==> src/rtl/motor_driver.sv <==
`default_nettype none
// ============================================================================
// Module      : motor_driver
// Description : Dual H-bridge driver with soft duty ramping and dead-time.
//               Decodes a one-hot motion command into per-motor polarity and
//               drives the polarity pins and a shared PWM duty. Any polarity
//               change or stop ramps the duty down to zero and then holds
//               every bridge input low for a dead-time, so the bridge never
//               shoots through or reverses abruptly.
//
// Ports       : clkin      - system clock
//               reset      - synchronous, active-high reset
//               direction  - one-hot command (FWD/IDLE/BWD/LEFT/RIGHT)
//               enable     - drive enable; low forces an immediate stop
//               in1..in4   - left fwd, left rev, right fwd, right rev pins
//               ena, enb   - left / right motor PWM enables
//               busy       - high while ramping or in dead-time
//               fault      - high while the command is not a legal code
//               duty       - current duty value (telemetry)
//
// Revision    : 1.0 - initial release
// ============================================================================
module motor_driver #(
    parameter int PWM_BITS  = 8,
    parameter int DUTY_MAX  = 200,
    parameter int RAMP_STEP = 8,
    parameter int RAMP_DIV  = 1000,
    parameter int DEADTIME  = 5000
) (
    input  logic                clkin,
    input  logic                reset,
    input  logic [4:0]          direction,
    input  logic                enable,
    output logic                in1,
    output logic                in2,
    output logic                in3,
    output logic                in4,
    output logic                ena,
    output logic                enb,
    output logic                busy,
    output logic                fault,
    output logic [PWM_BITS-1:0] duty
);

    localparam int c_PRE_W  = $clog2(RAMP_DIV);
    localparam int c_DEAD_W = $clog2(DEADTIME + 1);

    localparam logic [c_PRE_W-1:0]  c_PRE_LAST  = c_PRE_W'(RAMP_DIV - 1);
    localparam logic [c_DEAD_W-1:0] c_DEAD_LOAD = c_DEAD_W'(DEADTIME);
    localparam logic [c_DEAD_W-1:0] c_DEAD_ONE  = c_DEAD_W'(1);
    localparam logic [PWM_BITS:0]   c_STEP_WIDE = (PWM_BITS + 1)'(RAMP_STEP);
    localparam logic [PWM_BITS:0]   c_MAX_WIDE  = (PWM_BITS + 1)'(DUTY_MAX);
    localparam logic [PWM_BITS-1:0] c_DUTY_MAX  = PWM_BITS'(DUTY_MAX);

    // Polarity is kept directly in pin order {in1,in2,in3,in4}:
    // per motor 2'b10 = forward, 2'b01 = reverse, 2'b00 = stop.
    localparam logic [3:0] c_POL_STOP = 4'b0000;
    localparam logic [3:0] c_POL_FWD  = 4'b1010;
    localparam logic [3:0] c_POL_BWD  = 4'b0101;
    localparam logic [3:0] c_POL_LEFT = 4'b0110;
    localparam logic [3:0] c_POL_RGHT = 4'b1001;

    typedef enum logic [2:0] {
        ST_STOPPED   = 3'd0,
        ST_RAMP_UP   = 3'd1,
        ST_RUN       = 3'd2,
        ST_RAMP_DOWN = 3'd3,
        ST_DEAD      = 3'd4
    } state_t;

    state_t                r_state;
    state_t                w_state_nxt;
    logic [3:0]            r_pol;
    logic [3:0]            w_pol_nxt;
    logic [3:0]            r_tgt;
    logic                  r_fault;
    logic [PWM_BITS-1:0]   r_duty;
    logic [PWM_BITS-1:0]   w_duty_nxt;
    logic [c_PRE_W-1:0]    r_pre;
    logic [c_PRE_W-1:0]    w_pre_nxt;
    logic [c_DEAD_W-1:0]   r_dead;
    logic [c_DEAD_W-1:0]   w_dead_nxt;
    logic [PWM_BITS-1:0]   r_cnt;
    logic                  r_pwm;

    logic [3:0]            w_tgt;
    logic                  w_legal;
    logic                  w_tick;
    logic                  w_drive;
    logic                  w_ramping;
    logic [PWM_BITS:0]     w_up_sum;
    logic [PWM_BITS:0]     w_dn_diff;
    logic [PWM_BITS-1:0]   w_up_clamp;
    logic [PWM_BITS-1:0]   w_dn_clamp;

    // ------------------------------------------------------------------
    // Command decode (registered into r_tgt / r_fault)
    // ------------------------------------------------------------------
    always_comb begin
        w_tgt   = c_POL_STOP;
        w_legal = 1'b1;
        case (direction)
            5'b00001: w_tgt = c_POL_FWD;
            5'b00010: w_tgt = c_POL_STOP;
            5'b00100: w_tgt = c_POL_BWD;
            5'b01000: w_tgt = c_POL_LEFT;
            5'b10000: w_tgt = c_POL_RGHT;
            default:  w_legal = 1'b0;
        endcase
    end

    // ------------------------------------------------------------------
    // Duty arithmetic: one bit wider than the duty, then clamped so the
    // ramp can never wrap past zero or overshoot full speed.
    // ------------------------------------------------------------------
    always_comb begin
        w_up_sum   = {1'b0, r_duty} + c_STEP_WIDE;
        w_dn_diff  = {1'b0, r_duty} - c_STEP_WIDE;
        w_up_clamp = (w_up_sum > c_MAX_WIDE) ? c_DUTY_MAX : w_up_sum[PWM_BITS-1:0];
        w_dn_clamp = w_dn_diff[PWM_BITS] ? '0 : w_dn_diff[PWM_BITS-1:0];
    end

    assign w_tick    = (r_pre == c_PRE_LAST);
    assign w_drive   = (r_state == ST_RAMP_UP) || (r_state == ST_RUN) ||
                       (r_state == ST_RAMP_DOWN);
    assign w_ramping = (r_state == ST_RAMP_UP) || (r_state == ST_RAMP_DOWN);

    // ------------------------------------------------------------------
    // Next-state logic
    // ------------------------------------------------------------------
    always_comb begin
        w_state_nxt = r_state;
        w_duty_nxt  = r_duty;
        w_pol_nxt   = r_pol;
        w_dead_nxt  = r_dead;

        if (!enable) begin
            // Immediate stop, no dead-time: every bridge input goes low now.
            w_state_nxt = ST_STOPPED;
            w_duty_nxt  = '0;
            w_pol_nxt   = c_POL_STOP;
            w_dead_nxt  = '0;
        end else begin
            case (r_state)
                ST_STOPPED: begin
                    w_duty_nxt = '0;
                    w_dead_nxt = '0;
                    if (r_tgt != c_POL_STOP) begin
                        w_pol_nxt   = r_tgt;
                        w_state_nxt = ST_RAMP_UP;
                    end
                end

                ST_RAMP_UP: begin
                    // A target change beats a coincident tick: no step applied.
                    if (r_tgt != r_pol) begin
                        w_state_nxt = ST_RAMP_DOWN;
                    end else if (r_duty >= c_DUTY_MAX) begin
                        w_duty_nxt  = c_DUTY_MAX;
                        w_state_nxt = ST_RUN;
                    end else if (w_tick) begin
                        w_duty_nxt = w_up_clamp;
                        if (w_up_clamp == c_DUTY_MAX) begin
                            w_state_nxt = ST_RUN;
                        end
                    end
                end

                ST_RUN: begin
                    w_duty_nxt = c_DUTY_MAX;
                    if (r_tgt != r_pol) begin
                        w_state_nxt = ST_RAMP_DOWN;
                    end
                end

                ST_RAMP_DOWN: begin
                    // Command reverted before reaching zero: climb back from
                    // wherever the duty currently is, skipping the dead-time.
                    if ((r_tgt == r_pol) && (r_tgt != c_POL_STOP)) begin
                        w_state_nxt = ST_RAMP_UP;
                    end else if (r_duty == '0) begin
                        w_state_nxt = ST_DEAD;
                        w_dead_nxt  = c_DEAD_LOAD;
                    end else if (w_tick) begin
                        w_duty_nxt = w_dn_clamp;
                        if (w_dn_clamp == '0) begin
                            w_state_nxt = ST_DEAD;
                            w_dead_nxt  = c_DEAD_LOAD;
                        end
                    end
                end

                ST_DEAD: begin
                    // Loaded with DEADTIME on entry; the edge that takes it
                    // from 1 to 0 is the expiry, giving DEADTIME dead cycles.
                    if (r_dead <= c_DEAD_ONE) begin
                        w_dead_nxt = '0;
                        if (r_tgt == c_POL_STOP) begin
                            w_state_nxt = ST_STOPPED;
                        end else begin
                            w_pol_nxt   = r_tgt;
                            w_state_nxt = ST_RAMP_UP;
                        end
                    end else begin
                        w_dead_nxt = r_dead - c_DEAD_ONE;
                    end
                end

                default: begin
                    w_state_nxt = ST_STOPPED;
                    w_duty_nxt  = '0;
                    w_pol_nxt   = c_POL_STOP;
                    w_dead_nxt  = '0;
                end
            endcase
        end
    end

    // Prescaler restarts on every state change so each ramp state sees its
    // first step a full RAMP_DIV cycles after entry.
    always_comb begin
        w_pre_nxt = '0;
        if ((w_state_nxt == r_state) && w_ramping && !w_tick) begin
            w_pre_nxt = r_pre + c_PRE_W'(1);
        end
    end

    // ------------------------------------------------------------------
    // Registers
    // ------------------------------------------------------------------
    always_ff @(posedge clkin) begin
        if (reset) begin
            r_state <= ST_STOPPED;
            r_pol   <= c_POL_STOP;
            r_tgt   <= c_POL_STOP;
            r_fault <= 1'b0;
            r_duty  <= '0;
            r_pre   <= '0;
            r_dead  <= '0;
            r_cnt   <= '0;
            r_pwm   <= 1'b0;
        end else begin
            r_state <= w_state_nxt;
            r_pol   <= w_pol_nxt;
            r_tgt   <= w_tgt;
            r_fault <= ~w_legal;
            r_duty  <= w_duty_nxt;
            r_pre   <= w_pre_nxt;
            r_dead  <= w_dead_nxt;
            r_cnt   <= r_cnt + PWM_BITS'(1);
            r_pwm   <= enable && w_drive && (r_cnt < r_duty);
        end
    end

    // ------------------------------------------------------------------
    // Outputs
    // ------------------------------------------------------------------
    assign {in1, in2, in3, in4} = w_drive ? r_pol : c_POL_STOP;
    assign ena   = r_pwm;
    assign enb   = r_pwm;
    assign busy  = w_ramping || (r_state == ST_DEAD);
    assign fault = r_fault;
    assign duty  = r_duty;

endmodule
`default_nettype wire

==> config.mk <==
export PLATFORM = ihp-sg13g2
export DESIGN_NAME = motor_driver
export DESIGN_NICKNAME = d
export VERILOG_FILES = /design/src/rtl/motor_driver.sv
export SDC_FILE = /design/constraint.sdc
export NUM_CORES = 1
export LEC_CHECK = 0
export ABC_AREA = 1
export BUFFER_PORTS_ARGS = -buffer_cell sg13g2_buf_4
export CAP_MARGIN = 20
export CELL_PAD_IN_SITES_DETAIL_PLACEMENT = 1
export CELL_PAD_IN_SITES_GLOBAL_PLACEMENT = 2
export CORE_MARGIN = 24
export CORE_UTILIZATION = 35
export DETAILED_ROUTE_END_ITERATION = 10
export PLACE_DENSITY = 0.84
export SETUP_SLACK_MARGIN = 0.02
export SLEW_MARGIN = 10
export SYNTH_ARGS = -nofsm -noshare
export SYNTH_HDL_FRONTEND = slang
export SYNTH_SLANG_ARGS = --single-unit
==> constraint.sdc <==
create_clock -name clkin -period 1.25 [get_ports clkin]
set_input_delay 0.25 -clock clkin [delete_from_list [all_inputs] [get_ports clkin]]
set_output_delay 0.25 -clock clkin [all_outputs]
set_load 0.005 [all_outputs]
==> results of run 1 <==
final timing paths:
check	to	slack, ns	cells after the start
worst min-delay path	r_tgt[1]$_SDFF_PP0_	0.24	3
worst min register to register	r_cnt[0]$_SDFF_PP0_	0.30	1
worst max-delay path	duty[4]$_SDFFE_PP0P_	-0.08	10
worst max register to register	duty[4]$_SDFFE_PP0P_	-0.08	10
registers in the layout, summed over array words and instances (netlist names):
signal	flops
fault	1
r_pol	4
r_cnt	8
r_pre	10
r_state	3
ena	1
r_dead	13
duty	8
r_tgt	4
synth_stat cells, drive strengths merged:
cell | number | share of area
nor2 | 71 | 0.098
nand2 | 65 | 0.093
inv | 54 | 0.057
dfrbpq | 52 | 0.46
a21oi | 36 | 0.059
nor3 | 30 | 0.054
o21ai | 23 | 0.037
xnor2 | 15 | 0.039
nand3 | 12 | 0.019
nor2b | 9 | 0.015
a22oi | 7 | 0.014
buf | 6 | 0.015
a221oi | 4 | 0.010
and2 | 4 | 0.0065
nand2b | 4 | 0.0065
a21o | 2 | 0.0045
nand3b | 2 | 0.0045
nand4 | 2 | 0.0039
nor4 | 2 | 0.0039
tiehi | 1 | 0.0013
xor2 | 1 | 0.0026
power by group:
group | internal, mW | total [mW] | switching, mW
sequential | 2.27 | 2.29 | 0.0134
combinational | 0.120 | 0.290 | 0.169
clock | 0.303 | 0.702 | 0.399
total | 2.70 | 3.28 | 0.582
layer usage:
metal	up-vias	share of wire	routed length (um)
Metal5	-	0	0
Metal2	1379	0.56	7183
Metal4	0	0.023	296
Metal3	43	0.41	5268
Metal1	1714	-	-
per-stage QoR:
stage	TNS (ns)	setup WS, ns	std cells
6_report	-1.157	-0.07661	613
5_1_grt	-4.837	-0.2008	613
4_1_cts	-0.09415	-0.01620	599
3_5_place_dp	-1.159	-0.1258	567
3_3_place_gp	-0.4730	-0.06708	567
2_1_floorplan	-0.002570	-0.0005160	453
layout make-up:
class / instances / share of cell area
flip-flops and latches: 52 / 0.3331
multi-input cells: 289 / 0.3713
clock buffers: 12 / 0.01970
inverters: 54 / 0.04410
repair buffers: 150 / 0.1802
clock inverters: 4 / 0.002815
tie cells: 52 / 0.04879
tightest hold or removal path, cell delays in order:
cell	delay (ns)
buf_4	0.06
nand4_1	0.07
a21oi_1	0.07
kinds of logic (layout without fill, tap and decap cells):
| logic type | count (synthesis) | in the layout | share of synthesized area |
|---|---|---|---|
| and+or+nand+nor | 201 | 201 | 0.3040 |
| AOI/OAI and AO/OA | 72 | 72 | 0.1252 |
| buffers and inverters | 60 | 220 | 0.07236 |
| DFF | 52 | 52 | 0.4556 |
| xor gates and xnor gates | 16 | 16 | 0.04153 |
| other | 1 | 52 | 0.001298 |
what timing repair did:
item,in CTS,in global routing
resized for setup,49,45
setup endpoints to repair,34,45
pin swaps,10,20
setup buffers,17,14
cloned,0,0
==> results.tsv, run 1 <==
metric	value	unit
first_pass_iters	4	
via_per_inst	5.116	
holdBufCountCts	0	
metal4_usage	0	
final_cell_mix	105 x buf_1, 52 x tiehi, 44 x inv_1	
regArea	2576	sq um
nFillCells	1133	
required	1.37	ns
netlist_area	5592	sq um
postLayoutCellArea	7735	sq um
cts_tree	done	
cp-start-kind	flop	
worstMarginPinSlew	0.2081	ns
metal2_usage	0.1405	
slew_viol_final	0	
drc	0	
worstSkewPairLatency	0.24	ns
antenna_found_initial	0	
p_leak	440.9	nW
crit_path_top_delay_cell	dfrbpq_2	
cts_buffers	9	
crit_path_start	duty[3]$_SDFFE_PP0P_	
antenna_left	0	
ys_warn_count	1	
syn2layout_area_growth	38.32	%
hpwl	9491	um
final_common_cell	buf_1	
critPathBufInv	2	
violations	negative setup slack	
post_dp_cell_area	6976	sq um
cp_cell_sequence	nor3_2 -> nand3b_1 -> nor2_2 -> buf_2 -> a21oi_2 -> o21ai_1 -> nor2_2 -> buf_2 -> a21o_1 -> a21oi_2	
grt_pass1_vias	3347	
core	15270	sq um
cts_sinks	52	
use_metal3	0.08889	
rows	32	
critPathMaxFanout	5	
cp_data_arrival_time	1.45	ns
multi_input_area	2872	sq um
holdWs	0.2393	ns
clockBufferDepth	2	
slowest_delay	0.23	ns
clk_pin_slew_worst_paths	0.05	ns
htreeDepth	3	
clock-root-buffer	buf_4	
critPathTopFamily	simple AND/OR/NAND/NOR gates	
period_share	1.061	
drive_gt1_frac	0.2724	
layout_min_cycle_time	1.327	ns
tap_cells	0	
gp_congestion	0.4805	
finalNetCount	616	
finalWirelength	12750	um
setup_viol_count_final	26	
vdd_drop_max	7382	uV
post-route-util	0.5065	
syn_area_per_cell	13.91	sq um
die-area	30420	sq um
port_buffers	23	
ys_seq_elements	52	
hold_viol_final	0	
worst-setup-path-type	reg -> reg	
power_density	423.7	nW/um^2
finClkSkew	0.007770	ns
p_total	3.278	mW
hold_start	direction[3]	
drt-initial-drc-count	116	
grt_pass1_wl	20170	um
ios	24	
vias	3136	
worstHoldPathType	in -> reg	
wl_per_cell	20.80	um
rsz0062_at_grt	true	
die_h	174.4	um
postSynthCellCount	402	
num_antenna_cells	0	
grt_use_total	0.05596	
drv_fanout	0	
top_usage_layer	Metal2	
layout_setup_ws	-0.07661	ns
ys_types	30	
maxCapViolations	0	
r2r_start	duty[3]$_SDFFE_PP0P_	
max_freq	753.8	MHz
grt-ovfl-total	0	
status	finished with violations	
max_slew_margin	0.9170	
start_util	0.3662	
seq_area_frac_synth	0.4556	
grt_max_degree	9	
endpoint_kind	flop	
die_x	174.4	um
Note: power is estimated with default switching activity, not from simulation.
==> run 2, diff against run 1 <==
Settings changed: CORE_MARGIN 24 to 20, PLACE_DENSITY 0.84 to 0.77.
==> results.tsv, run 2 (synthesis gave the netlist of run 1 again) <==
metric	value	unit	change
switching_power	606.7	uW	was 581.5 uW
hold_start	direction[3]		unchanged
antenna_left	0		unchanged
drt-initial-drc-count	143		was 116
die_h	166.4	um	was 174.4 um
multi_input_area	2947	sq um	was 2872 sq um
wl_metal2	7323	um	was 7183 um
regMostFlops	r_dead		unchanged
max_freq	757.2	MHz	was 753.8 MHz
p_leak	438.3	nW	was 440.9 nW
die-area	27690	sq um	was 30420 sq um
via_per_inst	5.160		was 5.116
grt_pass1_vias	3404		was 3347
p_clk_frac	0.216		was 0.214
power_density	422.9	nW/um^2	was 423.7 nW/um^2
setup_viol_count_final	19		was 26
sw_frac_of_total	0.1842		was 0.1774
required	1.38	ns	was 1.37 ns
clk_pin_slew_worst_paths	0.06	ns	was 0.05 ns
start_util	0.3662		unchanged
nFillCells	1139		was 1133
endpoint_kind	flop		unchanged
worstHoldPathType	in -> reg		unchanged
power_frac_seq	0.694		was 0.697
layout_setup_ws	-0.07064	ns	was -0.07661 ns
route.metal4.wl	221	um	was 296 um
clockBufferDepth	2		unchanged
antenna_found_initial	0		unchanged
port_buffers	23		unchanged
htreeDepth	3		unchanged
hpwl	9571	um	was 9491 um
dr_wl_metal3	5361	um	was 5268 um
cts_tree	done		unchanged
finalNetCount	622		was 616
rrSetupSlack	-0.07	ns	was -0.08 ns
slew_viol_final	0		unchanged
reg_top3	r_dead: 13 flops, r_pre: 10 flops		unchanged
final_common_cell	buf_1		unchanged
die_x	166.4	um	was 174.4 um
largest_reg_flops	13		unchanged
grt_use_total	0.06400		was 0.05596
worst-setup-path-type	reg -> reg		unchanged
stdcell_count	618		was 613
layout_min_cycle_time	1.321	ns	was 1.327 ns
first_pass_iters	4		unchanged
num_antenna_cells	0		unchanged
finalWirelength	12910	um	was 12750 um
cp_data_arrival_time	1.45	ns	about the same
status	finished with violations		unchanged
syn2layout_area_growth	39.29	%	was 38.32%
final_cell_mix	112 x buf_1, 52 x tiehi, 46 x inv_1		was 105 x buf_1, 52 x tiehi, 44 x inv_1
grt_pass1_wl	20950	um	was 20170 um
worstMarginPinSlew	0.2567	ns	was 0.2081 ns
finClkSkew	0.01059	ns	was 0.007770 ns
regArea	2584	sq um	was 2576 sq um
drc	0		unchanged
period_share	1.057		was 1.061
vdd_drop_max	5698	uV	was 7382 uV
holdPathStages	3		unchanged
gp_congestion	0.4945		was 0.4805
cp-start-kind	flop		unchanged
tap_cells	0		unchanged
grt-ovfl-total	0		unchanged
r2r_start	duty[3]$_SDFFE_PP0P_		unchanged
worstRegToRegCells	11		was 10
worstSkewPairLatency	0.25	ns	was 0.24 ns
ios	24		unchanged
clock-root-buffer	buf_4		unchanged
max_slew_margin	0.8976		was 0.9170
cts_sinks	52		unchanged
hold_end	r_tgt[1]$_SDFF_PP0_		unchanged
critPathMaxFanout	6		was 5
vias	3189		was 3136
holdBufCountCts	0		unchanged
drv_fanout	0		unchanged
holdWs	0.2312	ns	was 0.2393 ns
r2r-end	r_dead[1]$_SDFFE_PP0P_		was duty[4]$_SDFFE_PP0P_
core	15270	sq um	unchanged
rsz0062_at_grt	true		unchanged
p_int	2.687	mW	was 2.696 mW
violations	negative setup slack		unchanged
place_inst	570		was 567
rows	32		unchanged
maxCapViolations	0		unchanged
drive_gt1_frac	0.2929		was 0.2724
grt_max_degree	9		unchanged
combPwrFrac	0.090		was 0.088
pre_cts_ws	-0.09681	ns	was -0.1258 ns
wl_per_cell	20.88	um	was 20.80 um
hold_viol_final	0		unchanged
cts_buffers	9		unchanged
-- run 2: metrics by stage --
stage                     cell area [sq um]  utilization    TNS, ns  total power, mW
final                                  7789       0.5101    -0.7074            3.294
after global routing                   7789       0.5101     -3.362            3.410
after CTS                              7570       0.4957    -0.1338            3.282
after detailed placement               6982       0.4572     -1.160            2.559
after global placement                 6982       0.4572    -0.6416            2.550
after floorplan                        5969            -  -0.002570            2.457
-- run 2: area by class of cell --
| class | count | share of cell area |
|---|---|---|
| Multi-Input combinational cell | 289 | 0.3783 |
| Clock inverter | 4 | 0.002795 |
| Tie cell | 52 | 0.04845 |
| Inverter | 54 | 0.04333 |
| Sequential cell | 52 | 0.3317 |
| Timing Repair Buffer | 156 | 0.1768 |
| Clock buffer | 11 | 0.01863 |
-- run 2: critical path, stage by stage, from the launching register on --
cell      delay [ns]
dfrbpq_2        0.24
nor3_2          0.05
buf_2           0.09
nand2_2         0.06
nand2_2         0.07
nor2_2          0.06
nand3_1         0.13
nand2_2         0.07
nand2_2         0.09
buf_4           0.12
o21ai_1         0.14
a21oi_2         0.08
-- run 2: how the worst max path moves through the flow --
| stage | start | to | slack (ns) | cells after the start |
|---|---|---|---|---|
| after detailed placement | r_pre[0]$_SDFF_PP0_ | r_pre[9]$_SDFF_PP0_ | -0.1 | 12 |
| after CTS | r_pre[4]$_SDFF_PP0_ | r_pre[7]$_SDFF_PP0_ | -0.01 | 12 |
| final | duty[3]$_SDFFE_PP0P_ | r_dead[1]$_SDFFE_PP0P_ | -0.07 | 11 |
| after global placement | r_tgt[1]$_SDFF_PP0_ | r_pre[8]$_SDFF_PP0_ | -0.08 | 14 |
| after floorplan | duty[5]$_SDFFE_PP0P_ | r_dead[11]$_SDFFE_PP0P_ | -0.0005 | 12 |
| after global routing | duty[4]$_SDFFE_PP0P_ | r_dead[1]$_SDFFE_PP0P_ | -0.17 | 11 |
-- run 2: power groups by stage --
stage / combinational (mW) / clock [mW] / sequential (mW)
after global routing: 0.330 / 0.795 / 2.28
final: 0.296 / 0.711 / 2.29
after CTS: 0.271 / 0.730 / 2.28
after global placement: 0.234 / 0 / 2.32
after detailed placement: 0.241 / 0 / 2.32
after floorplan: 0.142 / 0 / 2.31
-- run 2: layer usage --
layer | part of all wire | track usage | vias up
Metal5 | 0 | 0 | -
Metal4 | 0.017 | 0 | 0
Metal3 | 0.42 | 0.09445 | 35
Metal2 | 0.57 | 0.1704 | 1434
Metal1 | - | - | 1720
-- run 2: repair_timing --
action	4_1_cts	5_1_grt
setup buffers	27	13
resized for setup	58	48
pin swaps	19	20
endpoints found under the setup margin	36	45
==> run 3, diff against run 2 <==
Settings changed: PLACE_DENSITY 0.77 to unset, PLACE_DENSITY_LB_ADDON set to 0.1, TNS_END_PERCENT set to 20.
==> results.tsv, run 3 (synthesis gave the netlist of run 1 again) <==
metric	value	unit	change
nFillCells	1144		was 1139
drc	0		unchanged
violations	negative setup slack		unchanged
worstHoldPathType	in -> reg		unchanged
rows	32		unchanged
vias	3118		was 3189
wl_per_cell	20.29	um	was 20.88 um
status	finished with violations		unchanged
first_pass_iters	4		unchanged
crit_path_top_delay_cell	dfrbpq_2		unchanged
critPathTopFamily	simple AND/OR/NAND/NOR gates		unchanged
num_antenna_cells	0		unchanged
grt_pass1_wl	20830	um	was 20950 um
grt-ovfl-total	0		unchanged
layout_setup_ws	-0.1637	ns	was -0.07064 ns
sw_frac_of_total	0.1786		was 0.1842
htreeDepth	3		unchanged
post_dp_cell_area	6993	sq um	was 6982 sq um
crit_path_start	duty[4]$_SDFFE_PP0P_		was duty[3]$_SDFFE_PP0P_
cp-start-kind	flop		unchanged
clk_pin_slew_worst_paths	0.06	ns	about the same
crit_top_cell	nor2_2		was nand2_2
critPathBufInv	3		was 2
grt_use_total	0.06390		was 0.06400
finalWirelength	12620	um	was 12910 um
cts_sinks	52		unchanged
final_common_cell	buf_1		unchanged
maxCapViolations	0		unchanged
reg_top3	r_dead: 13 flops, r_pre: 10 flops		unchanged
cts_tree	done		unchanged
rrSetupSlack	-0.16	ns	was -0.07 ns
cts_buffers	9		unchanged
ios	24		unchanged
gp_congestion	0.4922		was 0.4945
endpoint_kind	flop		unchanged
r2r-end	r_dead[5]$_SDFFE_PP0P_		was r_dead[1]$_SDFFE_PP0P_
max_slew_margin	0.9155		was 0.8976
via_per_inst	5.013		was 5.160
slowest_delay	0.20	ns	was 0.24 ns
drv_fanout	0		unchanged
tap_cells	0		unchanged
power_density	424.2	nW/um^2	was 422.9 nW/um^2
p_leak	443.2	nW	was 438.3 nW
regMostFlops	r_dead		unchanged
die-area	27690	sq um	unchanged
post-route-util	0.5044		was 0.5101
clock-root-buffer	buf_4		unchanged
critPathMaxFanout	7		was 6
holdWs	0.1875	ns	was 0.2312 ns
grt_pass1_vias	3397		was 3404
combPwrFrac	0.088		was 0.090
hold_viol_final	0		unchanged
multi_input_area	2814	sq um	was 2947 sq um
grt_max_degree	9		unchanged
p_clk_frac	0.213		was 0.216
regArea	2558	sq um	was 2584 sq um
antenna_left	0		unchanged
max_freq	707.4	MHz	was 757.2 MHz
power_frac_seq	0.698		was 0.694
port_buffers	23		unchanged
antenna_found_initial	0		unchanged
layout_min_cycle_time	1.414	ns	was 1.321 ns
slew_viol_final	0		unchanged
cp_cell_sequence	buf_1 -> nor2_2 -> nand2_2 -> nor2_2 -> nor2_2 -> nor2_2 -> nand3_1 -> buf_1 -> nand2_2 -> nand2_2 -> buf_8 -> nor2_2 -> nand2b_1 -> a21oi_1		was nor3_2 -> buf_2 -> nand2_2 -> nand2_2 -> nor2_2 -> nand3_1 -> nand2_2 -> nand2_2 -> buf_4 -> o21ai_1 -> a21oi_2
postLayoutCellArea	7702	sq um	was 7789 sq um
period_share	1.131		was 1.057
core	15270	sq um	unchanged
holdPathStages	3		unchanged
largest_reg_flops	13		unchanged
final_cell_mix	123 x buf_1, 52 x tiehi, 49 x nor2_1		was 112 x buf_1, 52 x tiehi, 46 x inv_1
worstSkewPairLatency	0.25	ns	about the same
die_h	166.4	um	unchanged
drive_gt1_frac	0.2074		was 0.2929
worstRegToRegCells	14		was 11
vdd_drop_max	6569	uV	was 5698 uV
finClkSkew	0.01208	ns	was 0.01059 ns
pre_cts_ws	-0.1536	ns	was -0.09681 ns
place_inst	572		was 570
r2r_start	duty[4]$_SDFFE_PP0P_		was duty[3]$_SDFFE_PP0P_
switching_power	583.4	uW	was 606.7 uW
p_int	2.683	mW	was 2.687 mW
finalSetupTns	-3.606	ns	was -0.7074 ns
syn2layout_area_growth	37.74	%	was 39.29%
hpwl	9481	um	was 9571 um
stdcell_count	622		was 618
hold_start	enable		was direction[3]
rsz0062_at_grt	true		unchanged
p_total	3.267	mW	was 3.294 mW
hold_end	r_state[0]$_SDFF_PP0_		was r_tgt[1]$_SDFF_PP0_
cp_data_arrival_time	1.54	ns	was 1.45 ns
setup_viol_count_final	32		was 19
worst-setup-path-type	reg -> reg		unchanged
worstMarginPinSlew	0.2119	ns	was 0.2567 ns
die_x	166.4	um	unchanged
start_util	0.3662		unchanged
clockBufferDepth	2		unchanged
drt-initial-drc-count	121		was 143
finalNetCount	626		was 622
required	1.38	ns	about the same
-- run 3: worst reg2reg max path, stage by stage (launching register included) --
cell and delay (ns):
dfrbpq_2 0.20, buf_1 0.08, nor2_2 0.07, nand2_2 0.09, nor2_2 0.08, nor2_2 0.04
nor2_2 0.04, nand3_1 0.12, buf_1 0.11, nand2_2 0.04, nand2_2 0.10, buf_8 0.12
nor2_2 0.08, nand2b_1 0.07, a21oi_1 0.06
-- run 3: power groups by stage --
stage	Combinational [mW]	Sequential (mW)	Clock [mW]
floorplan	0.142	2.31	0
global placement	0.233	2.32	0
detailed placement	0.239	2.32	0
CTS	0.267	2.28	0.729
global route	0.324	2.28	0.792
finish	0.288	2.28	0.697
-- run 3: cell type report --
class	count	area share
Multi-Input combinational cell	289	0.3654
Sequential cell	52	0.3322
Timing Repair Buffer	160	0.1880
Tie cell	52	0.04900
Inverter	54	0.04382
Clock buffer	11	0.01885
Clock inverter	4	0.002827
-- run 3: what timing repair did --
item | CTS | global route
setup buffers | 34 | 11
resized for setup | 27 | 31
endpoints found under the setup margin | 35 | 44
hold buffers | 0 | 0
pin swaps | 15 | 23
-- run 3: per-layer routing --
layer,wire (um),share of wire,global-route usage
Metal4,262,0.021,0
Metal5,0,0,0
Metal3,5325,0.42,0.09866
Metal2,7035,0.56,0.1644
-- run 3: worst max-delay path by stage --
stage | slack, ns | end | depth (start not counted)
floorplan | -0.009 | r_dead[11]$_SDFFE_PP0P_ | 12
global placement | -0.09 | r_pre[5]$_SDFF_PP0_ | 13
detailed placement | -0.15 | r_pre[1]$_SDFF_PP0_ | 13
CTS | -0.07 | duty[7]$_SDFFE_PP0P_ | 10
global route | -0.26 | r_dead[10]$_SDFFE_PP0P_ | 13
finish | -0.16 | r_dead[5]$_SDFFE_PP0P_ | 14
